<file path="src/rtl/fifo_word_packer.sv">
// Drains a first-word-fall-through byte FIFO and packs BPW consecutive bytes into one word on a valid/ready port.
// Define PACKER_FLUSH_EN to flush a partial word after TIMEOUT_CYC idle cycles.
module fifo_word_packer #(
    parameter int BPW         = 4,
    parameter int TIMEOUT_CYC = 16
) (
    input  logic               rd_clk,
    input  logic               reset,
    input  logic               fifo_empty,
    input  logic [7:0]         fifo_data,
    output logic               fifo_rd,
    output logic [8*BPW-1:0]   word_out,
    output logic               word_valid,
    input  logic               word_ready,
    output logic [3:0]         word_bytes
);

    localparam int CW = $clog2(BPW);
    localparam logic [CW-1:0] LAST_LANE = CW'(BPW - 1);

    typedef enum logic {
        FILL = 1'b0,
        HOLD = 1'b1
    } state_e;

    state_e             state_q, state_d;
    logic [CW-1:0]      cnt_q, cnt_d;
    logic [8*BPW-1:0]   word_q, word_d;

`ifdef PACKER_FLUSH_EN
    logic [7:0]         idle_q, idle_d;
    logic [3:0]         bytes_q, bytes_d;
`else
    logic [7:0]         timeout_unused;
    assign timeout_unused = 8'(TIMEOUT_CYC);
`endif

    // NOTE: every variable gets its hold value before the case so no path leaves it unassigned (no latches).
    always_comb begin
        state_d = state_q;
        cnt_d   = cnt_q;
        word_d  = word_q;
`ifdef PACKER_FLUSH_EN
        idle_d  = idle_q;
        bytes_d = bytes_q;
`endif
        // The FIFO has no underflow guard, so the pop must never fire while it is empty.
        fifo_rd = (state_q == FILL) && !fifo_empty && !reset;

        case (state_q)
            FILL: begin
                if (fifo_rd) begin
                    for (int i = 0; i < BPW; i++) begin
                        if (cnt_q == CW'(i)) word_d[8*i +: 8] = fifo_data;
                    end
`ifdef PACKER_FLUSH_EN
                    idle_d = '0;
`endif
                    if (cnt_q == LAST_LANE) begin
                        cnt_d   = '0;
                        state_d = HOLD;
`ifdef PACKER_FLUSH_EN
                        bytes_d = 4'(BPW);
`endif
                    end else begin
                        cnt_d = cnt_q + CW'(1);
                    end
                end
`ifdef PACKER_FLUSH_EN
                else if (cnt_q != '0) begin
                    // The idle cycle that brings the count to TIMEOUT_CYC is the one that flushes.
                    if (idle_q == 8'(TIMEOUT_CYC - 1)) begin
                        state_d = HOLD;
                        cnt_d   = '0;
                        bytes_d = 4'(cnt_q);
                        idle_d  = '0;
                    end else begin
                        idle_d = idle_q + 8'd1;
                    end
                end
`endif
            end

            HOLD: begin
                if (word_ready) begin
                    state_d = FILL;
                    word_d  = '0;
                end
            end

            default: state_d = FILL;
        endcase
    end

    // NOTE: state registers use non-blocking assignment so all flops update together at the edge.
    always_ff @(posedge rd_clk) begin
        if (reset) begin
            state_q <= FILL;
            cnt_q   <= '0;
            word_q  <= '0;
`ifdef PACKER_FLUSH_EN
            idle_q  <= '0;
            bytes_q <= 4'(BPW);
`endif
        end else begin
            state_q <= state_d;
            cnt_q   <= cnt_d;
            word_q  <= word_d;
`ifdef PACKER_FLUSH_EN
            idle_q  <= idle_d;
            bytes_q <= bytes_d;
`endif
        end
    end

    assign word_out   = word_q;
    assign word_valid = (state_q == HOLD);
`ifdef PACKER_FLUSH_EN
    assign word_bytes = bytes_q;
`else
    assign word_bytes = 4'(BPW);
`endif

endmodule
</file>
<file path="config.mk">
export PLATFORM = ihp-sg13g2
export DESIGN_NAME = fifo_word_packer
export DESIGN_NICKNAME = d
export VERILOG_FILES = /design/src/rtl/fifo_word_packer.sv
export SDC_FILE = /design/constraint.sdc
export NUM_CORES = 1
export LEC_CHECK = 0
export BUFFER_PORTS_ARGS = -buffer_cell sg13g2_buf_4
export CAP_MARGIN = 20
export CORE_MARGIN = 20
export CORE_UTILIZATION = 48
export DETAILED_ROUTE_END_ITERATION = 16
export PLACE_DENSITY = 0.8
export SETUP_SLACK_MARGIN = 0.02
export SYNTH_ARGS = -nofsm -noshare
export SYNTH_HDL_FRONTEND = slang
export SYNTH_SLANG_ARGS = --single-unit
</file>
<file path="constraint.sdc">
create_clock -name rd_clk -period 1.11 [get_ports rd_clk]
set_input_delay 0.1665 -clock rd_clk [delete_from_list [all_inputs] [get_ports rd_clk]]
set_output_delay 0.1665 -clock rd_clk [all_outputs]
set_load 0.05 [all_outputs]
</file>
==> results of run 1 <==
[routing by layer]
| metal | share of wire [%] | GRT usage (%) | routed length, um |
|---|---|---|---|
| Metal2 | 53 | 15.6 | 3130 |
| Metal3 | 45 | 9.87 | 2650 |
| Metal4 | 1.3 | 0 | 74 |
| Metal5 | 0 | 0 | 0 |
[state kept, by name, summed over array words and instances, names as in the netlist]
name,cells
cnt_q,2
word_out,32
word_valid,1
[critical path: stages (launching register included)]
cell and delay [ns]:
sg13g2_dfrbpq_2 0.20, sg13g2_or3_1 0.21, sg13g2_inv_8 0.05, sg13g2_buf_4 0.10, sg13g2_buf_8 0.09
[power by group]
group	switching [uW]	internal [uW]
registers	15.8	1750
clock network	298	310
logic	167	93.0
[cell usage after synthesis (all sizes together)]
cell type | count | share of area, %
tiehi | 1 | 0.24
dfrbpq | 35 | 58
xnor2 | 1 | 0.49
a221oi | 1 | 0.49
o21ai | 27 | 8.3
a21o | 8 | 3.4
nand3 | 24 | 7.3
or3 | 1 | 0.43
buf | 15 | 4.6
or2 | 1 | 0.31
a22oi | 1 | 0.37
inv | 19 | 3.9
nand2 | 2 | 0.49
nand3b | 1 | 0.43
nor2 | 3 | 0.73
nand2b | 10 | 3.1
nor2b | 10 | 3.3
a21oi | 2 | 0.80
or4 | 1 | 0.49
nor3 | 8 | 2.4
and2 | 1 | 0.31
tielo | 1 | 0.24
[final cells by class]
cell class / instances / area (um2)
inverter: 19 / 116
clock inverter: 5 / 27.2
timing repair buffer: 60 / 778
multi-input combinational: 102 / 983
sequential: 35 / 1720
fill: 288 / 1880
tie: 39 / 283
clock buffer: 9 / 131
[worst paths after layout]
kind	to	slack (ns)	depth (start not counted)
hold / removal	word_valid	0.10	2
setup reg to reg	word_out[14]	0.15	5
hold reg to reg	word_out[5]	0.29	2
setup / recovery	fifo_rd	0.07	4
[what timing repair did]
action	4_1_cts	5_1_grt
endpoints found under the setup margin	1	1
pin swaps	1	1
hold buffers	0	0
resized for setup	3	1
[cell families after synthesis]
logic type,share of synthesized area [%]
and+or+nand+nor,19.3
AOI/OAI and AO/OA,13.3
DFF,57.8
buffers and inverters,8.51
other,0.490
xor gates and xnor gates,0.490
[stage by stage]
stage          cells  instance area [um2]  power (uW)  hold slack [ns]  utilization [%]
3_3_place_gp     255                 3860        2030            0.281             65.2
5_1_grt          269                 4040        2720           0.0821             68.2
3_5_place_dp     255                 3860        2030            0.284             65.2
2_1_floorplan    210                 3230        1950            0.287                -
4_1_cts          269                 4030        2640           0.0965             68.1
6_report         269                 4040        2630            0.103             68.2
==> results.txt, run 1 <==
Minimum clock period = 1.04 ns
Clock skew = 0.00376 ns
Vias in the first global route = 1468
Gr usage total = 6.19%
Pins over their slew limit = 0
Path class of the lowest-slack min-delay path = in -> reg
Number of maximum-capacitance violations = 0
Clock latency reported for the late side of the worst-skew pair = 0.22 ns
Distinct cells, synth = 27
Die outline area = 0.0141 mm2
Synthesized area per cell = 17.1 um2
Global-route wire length before repair = 9240 um
Max Buffers Root-to-Sink = 2
First-pass iteration count of the detailed router = 4
Row cnt = 20
Kind of critical path = reg -> out
Post-synthesis cell area = 0.00296 mm2
Most common cell after layout, fill and taps aside = sg13g2_buf_4
Count of state elements after synthesis = 35
Number of vias after detailed routing = 1326
Highest-count cells in the layout ignoring fill and taps = sg13g2_buf_4, sg13g2_tiehi, sg13g2_dfrbpq_1
Die Wd = 119 um
Y dimension of the die = 119 um
Total of endpoints with negative setup slack in the final report = 0
Number of antenna violations at the first check in global routing = 0
Worst VDD drop = 0.0104 V
Sequential fraction of the synthesis area = 57.8%
TritonCTS clock tree = done
IO Count = 50
Pins over their fanout limit = 0
Part of the cycle the worst path needs = 93.3%
Share of cells above drive strength 1 = 22.3%
Crit start category = flip-flop
Core region area = 0.00591 mm2
Post-detailed-placement half-perimeter wirelength = 4850 um
Worst-case setup slack after placement = 0.117 ns
TAP cells = 0
Remaining DRCs = 0
Worst Setup SP = word_valid
Number of hold violations in the final report = 0
Arrival time at the worst endpoint = 0.87 ns
Gate count after technology mapping = 173
Leakage = 0.142 uW
Total clock sinks = 35
Initial core utilization = 50.1%
GPL Wtd Cong = 0.528
Worst-case headroom to the max-slew limit = 91.5%
Setup total negative slack = 0 ns
Layout net count = 278
DRC violation total after the first TritonRoute iteration = 68
Synthesis Warnings = 1
Power density relative to cell area = 652 mW/mm2
Timing-limited maximum frequency = 965 MHz
Postcts setup bufs = 0
Total wirelength of the detailed-routed design = 5850 um
Data required time of the critical path = 0.94 ns
Number of inserted diodes = 0
Drt wl/cell = 21.8 um
Maximum number of pins on one net before global-route repair = 9
Setup slack after layout = 0.0740 ns
Total congestion overflow after global routing = 0
Clock-pin slew on the worst setup and hold paths = 0.04 ns
Layout Area Growth over Synthesis = 36.1%
CP endpoint kind = primary output
Via/cell ratio = 4.93
CP Max Fanout = 6
Tightest Pin Transition = 0.212 ns
Startpoint of the most critical hold path = reset
Cell at the root of the clock tree = sg13g2_buf_4
Critical register-to-register path startpoint = cnt_q[0]
Antenna Violating Nets Remaining = 0
Number of CTS-inserted buffers = 9
Result of the run = finished clean
RSZ-0062 raised after global routing = no
Max H-tree Level = 3
I/O Buffers = 45
Power figures use the tool's default switching activity.
==> run 2, diff against run 1 <==
==> constraint.sdc (replaced) <==
create_clock -name rd_clk -period 1.11 [get_ports rd_clk]
set_input_delay 0.1665 -clock rd_clk [delete_from_list [all_inputs] [get_ports rd_clk]]
set_output_delay 0.1665 -clock rd_clk [all_outputs]
set_load 0.005 [all_outputs]
==> run 2 against run 1 <==
  * Critical path depth stayed put
  * Wire length grew 2.6%
  * Critical path type unchanged
  * First-iteration DRC count grew 10%
  * Via count up 5.4%
  * Cell count increased by 0.74%
  * Clock skew about the same
==> results.txt, run 2 (same netlist as run 1, synthesis figures left out) <==
GPL Wtd Cong = 0.530
Row cnt = 20
Worst-case headroom to the max-slew limit = 91.9%
Path class of the lowest-slack min-delay path = in -> reg
Wire length on Metal2 = 3180 um
Clock-pin slew on the worst setup and hold paths = 0.04 ns
Number of maximum-capacitance violations = 0
Post-detailed-placement half-perimeter wirelength = 4840 um
Switching power summed over all nets = 432 uW
Data required time of the critical path = 0.94 ns
Total power consumption of the routed design = 2580 uW
Tightest Pin Transition = 0.202 ns
Worst VDD drop = 0.00424 V
Part of the cycle the worst path needs = 92.8%
Remaining DRCs = 0
Number of antenna violations at the first check in global routing = 0
Crit start category = flip-flop
DRC violation total after the first TritonRoute iteration = 75
Vias in the first global route = 1461
Critical-path cell with the highest stage delay = sg13g2_or3_2
IO Count = 50
Share of cells above drive strength 1 = 22.9%
Clk pwr share = 23.8%
TritonCTS clock tree = done
Switching Share = 16.7%
Die Wd = 119 um
Maximum number of pins on one net before global-route repair = 9
Sequential group share of total power = 68.3%
Flip-flop count of the largest register, all copies and words added = 32
Kind of critical path = reg -> out
TAP cells = 0
Slowest stage delay, CP = 0.21 ns
Quantity of hold-fixing buffers added after cts = 0
I/O Buffers = 45
Clock latency reported for the late side of the worst-skew pair = 0.22 ns
Pins over their fanout limit = 0
Arrival time at the worst endpoint = 0.86 ns
Worst hold slack across all endpoints = 0.103 ns
Layout net count = 280
Total wirelength of the detailed-routed design = 6010 um
CP endpoint kind = primary output
Setup slack of the most critical reg-to-reg path = 0.11 ns
Antenna Violating Nets Remaining = 0
Final core area utilization = 68.4%
Layout Area Growth over Synthesis = 36.4%
Gr usage total = 6.32%
Max H-tree Level = 3
Core region area = 0.00591 mm2
Minimum clock period = 1.03 ns
Setup total negative slack = 0 ns
Post-Layout Cell Count = 271
RSZ-0062 raised after global routing = no
Via/cell ratio = 5.15
Total length of routed Metal3 wires = 2680 um
Most prevalent standard cell on the critical path = sg13g2_buf_4
Total of endpoints with negative setup slack in the final report = 0
Pins over their slew limit = 0
Most common cell after layout, fill and taps aside = sg13g2_buf_4
Number of vias after detailed routing = 1397
Timing-limited maximum frequency = 971 MHz
Leakage = 0.141 uW
Result of the run = finished clean
Crit-path cells = or3_2, inv_8, buf_4, buf_4
Die outline area = 0.0141 mm2
Highest-count cells in the layout ignoring fill and taps = sg13g2_buf_4, sg13g2_tiehi, sg13g2_dfrbpq_1
Number of hold violations in the final report = 0
Internal power = 2150 uW
Total congestion overflow after global routing = 0
First-pass iteration count of the detailed router = 4
Cell at the root of the clock tree = sg13g2_buf_4
Clock skew = 0.00413 ns
Gate power share = 7.9%
Power density relative to cell area = 638 mW/mm2
Wire length on Metal4 = 146 um
Y dimension of the die = 119 um
Initial core utilization = 50.1%
Number of placed instances, taps included = 256
Max Buffers Root-to-Sink = 2
Global-route wire length before repair = 9400 um
Number of CTS-inserted buffers = 9
Number of inserted diodes = 0
Total clock sinks = 35
Drt wl/cell = 22.2 um
CP Max Fanout = 7
run 2: critical path, delay by kind of cell (launching register included):
| kind | cells | cell delay [ns] |
|---|---|---|
| buf+inv | 3 | 0.23 |
| flops | 1 | 0.20 |
| simple gates | 1 | 0.21 |
run 2: final cells by class:
class,count,area [um2]
fillers,298,1870
clock inverters,5,27.2
flip-flops and latches,35,1720
repair buffers,62,786
clock buffers,9,131
multi-input cells,102,985
inverters,19,116
tie cells,39,283
run 2: power by group through the flow:
stage          clock network, uW  logic (uW)  registers, uW
4_1_cts                      627         200           1760
5_1_grt                      685         225           1760
2_1_floorplan                  0         123           1770
6_report                     613         205           1760
3_3_place_gp                   0         195           1780
3_5_place_dp                   0         198           1780
run 2: what timing repair did:
item,in CTS,in global routing
resized for setup,1,3
endpoints found under the setup margin,1,1
pin swaps,1,1
setup buffers,0,1
run 2: layer usage:
| layer | vias up | share of wire, % | track usage [%] |
|---|---|---|---|
| Metal1 | 757 | - | - |
| Metal5 | - | 0 | 0 |
| Metal4 | 0 | 2.4 | 0 |
| Metal2 | 618 | 53 | 16.4 |
| Metal3 | 22 | 45 | 9.74 |
run 2: path summary, 6_finish.rpt:
kind,startpoint,end,cells past startpoint
worst max register to register,cnt_q[0],word_out[29],4
worst min-delay path,reset,word_valid,2
worst min register to register,word_out[1],word_out[1],2
worst max-delay path,word_valid,fifo_rd,4
run 2: through the flow:
step,cell area (um2),worst slack [ns]
floorplan,3230,0.219
global placement,3870,0.147
detailed placement,3870,0.114
CTS,4030,0.0273
global route,4040,0.0203
finish,4040,0.0799
==> run 3, diff against run 2 <==
--- a/config.mk
+++ b/config.mk
@@ -8,9 +8,9 @@
 export BUFFER_PORTS_ARGS = -buffer_cell sg13g2_buf_4
 export CAP_MARGIN = 20
 export CORE_MARGIN = 20
-export CORE_UTILIZATION = 48
+export CORE_UTILIZATION = 52
 export DETAILED_ROUTE_END_ITERATION = 16
-export PLACE_DENSITY = 0.8
+export PLACE_DENSITY = 0.86
 export SETUP_SLACK_MARGIN = 0.02
 export SYNTH_ARGS = -nofsm -noshare
 export SYNTH_HDL_FRONTEND = slang
==> constraint.sdc (replaced) <==
create_clock -name rd_clk -period 1.11 [get_ports rd_clk]
set_input_delay 0.111 -clock rd_clk [delete_from_list [all_inputs] [get_ports rd_clk]]
set_output_delay 0.111 -clock rd_clk [all_outputs]
set_load 0.005 [all_outputs]
==> run 3 against run 2 <==
  * Register-to-register slack about the same
  * Power decreased by 0.11%
  * Clock power about the same
  * Critical endpoint is now word_out[6]
  * Largest power group unchanged
==> results.txt, run 3 (same netlist as run 1, synthesis figures left out) <==
Critical-path cell with the highest stage delay = sg13g2_or3_2
Max Buffers Root-to-Sink = 2
DRC violation total after the first TritonRoute iteration = 66
Kind of critical path = reg -> reg
IO Count = 50
Worst-case headroom to the max-slew limit = 90.9%
GPL Wtd Cong = 0.523
CP endpoint kind = flip-flop
Clock-pin slew on the worst setup and hold paths = 0.04 ns
Initial core utilization = 55.1%
Power density relative to cell area = 640 mW/mm2
Number of CTS-inserted buffers = 9
Setup total negative slack = 0 ns
Pins over their slew limit = 0
Minimum clock period = 1.01 ns
Number of inserted diodes = 0
Clock latency reported for the late side of the worst-skew pair = 0.22 ns
Max H-tree Level = 3
Worst VDD drop = 0.00879 V
Number of vias after detailed routing = 1373
Die Wd = 116 um
Y dimension of the die = 116 um
TritonCTS clock tree = done
Highest-count cells in the layout ignoring fill and taps = sg13g2_buf_4, sg13g2_tiehi, sg13g2_dfrbpq_1
Total wirelength of the detailed-routed design = 6020 um
Total length of routed Metal3 wires = 2640 um
Setup slack after layout = 0.0981 ns
Path length in cells of the critical path = 5
Number of antenna violations at the first check in global routing = 0
Postcts setup bufs = 0
Worst-case setup slack after placement = 0.136 ns
I/O Buffers = 45
Number of hold violations in the final report = 0
Antenna Violating Nets Remaining = 0
Gr usage total = 6.51%
Share of cells above drive strength 1 = 22.2%
Crit path buffers/inverters = 2
Wire length on Metal2 = 3290 um
WHS Path Cells = 3
Timing-limited maximum frequency = 988 MHz
Fillcell total = 267
Crit start category = flip-flop
Global-route wire length before repair = 9460 um
TAP cells = 0
Tightest Pin Transition = 0.228 ns
Vias in the first global route = 1491
Worst-case reg-to-reg path depth = 5
Arrival time at the worst endpoint = 1.09 ns
RSZ-0062 raised after global routing = no
Most common cell after layout, fill and taps aside = sg13g2_buf_4
Pins over their fanout limit = 0
CP Max Fanout = 8
Data required time of the critical path = 1.19 ns
Core region area = 0.00538 mm2
Layout net count = 279
Row cnt = 19
Slowest stage delay, CP = 0.24 ns
Wire length on Metal4 = 79 um
Clock skew = 0.00596 ns
Flip-flop count of the largest register, all copies and words added = 32
Total of endpoints with negative setup slack in the final report = 0
Post-detailed-placement half-perimeter wirelength = 4910 um
Number of maximum-capacitance violations = 0
Total clock sinks = 35
Die outline area = 0.0133 mm2
Via/cell ratio = 5.09
Maximum number of pins on one net before global-route repair = 9
Leakage = 0.106 uW
Result of the run = finished clean
Total congestion overflow after global routing = 0
Drt wl/cell = 22.3 um
Remaining DRCs = 0
First-pass iteration count of the detailed router = 4
Cell at the root of the clock tree = sg13g2_buf_4
Final core area utilization = 74.9%
Part of the cycle the worst path needs = 91.2%
Crit-path cells = or3_2, inv_8, nand3b_1, buf_1, o21ai_1
Layout Area Growth over Synthesis = 35.9%
Kind of cell adding the most delay to the critical path = simple AND/OR/NAND/NOR gates
Path class of the lowest-slack min-delay path = in -> reg
[run 3: repair_timing]
action / CTS / global route
endpoints found under the setup margin: 0 / 1
hold buffers: 0 / 0
resized for setup: 0 / 2
[run 3: routing by layer]
layer / global-route usage (%) / vias to the layer above / part of all wire [%]
Metal1: - / 753 / -
Metal5: 0 / - / 0.17
Metal3: 9.90 / 13 / 44
Metal4: 0 / 2 / 1.3
Metal2: 17.1 / 605 / 55
[run 3: worst min-delay path: cells and delay by family]
kind / cells / cell delay [ns]
AO/OA/AOI/OAI: 1 / 0.06
AND/OR/NAND/NOR: 1 / 0.06
buffers and inverters: 1 / 0.06
[run 3: metrics by stage]
step	instances	hold WS [ns]	area (um2)	power (uW)
6_report	270	0.0963	4030	2580
5_1_grt	270	0.100	4030	2660
4_1_cts	270	0.0912	4020	2580
3_5_place_dp	256	0.287	3870	1980
3_3_place_gp	256	0.282	3870	1970
2_1_floorplan	210	0.232	3230	1900
[run 3: final cells by class]
class / count / area (um2) / area share [%]
sequential: 35 / 1710 / 42.6
clock buffer: 9 / 131 / 3.24
multi-input combinational: 102 / 985 / 24.5
timing repair buffer: 61 / 771 / 19.1
clock inverter: 5 / 27.2 / 0.676
tie: 39 / 283 / 7.03
inverter: 19 / 116 / 2.88
[run 3: power breakdown]
group / switching (uW) / total [uW] / internal [uW]
sequential: 15.0 / 1760 / 1740
combinational: 114 / 204 / 90.0
clock: 302 / 613 / 310
[run 3: path summary, 6_finish.rpt]
kind	slack, ns	endpoint	from
hold / removal	0.1	word_out[1]	fifo_data[1]
setup reg to reg	0.1	word_out[6]	word_valid
setup / recovery	0.1	word_out[6]	word_valid
hold reg to reg	0.30	word_out[5]	word_out[5]
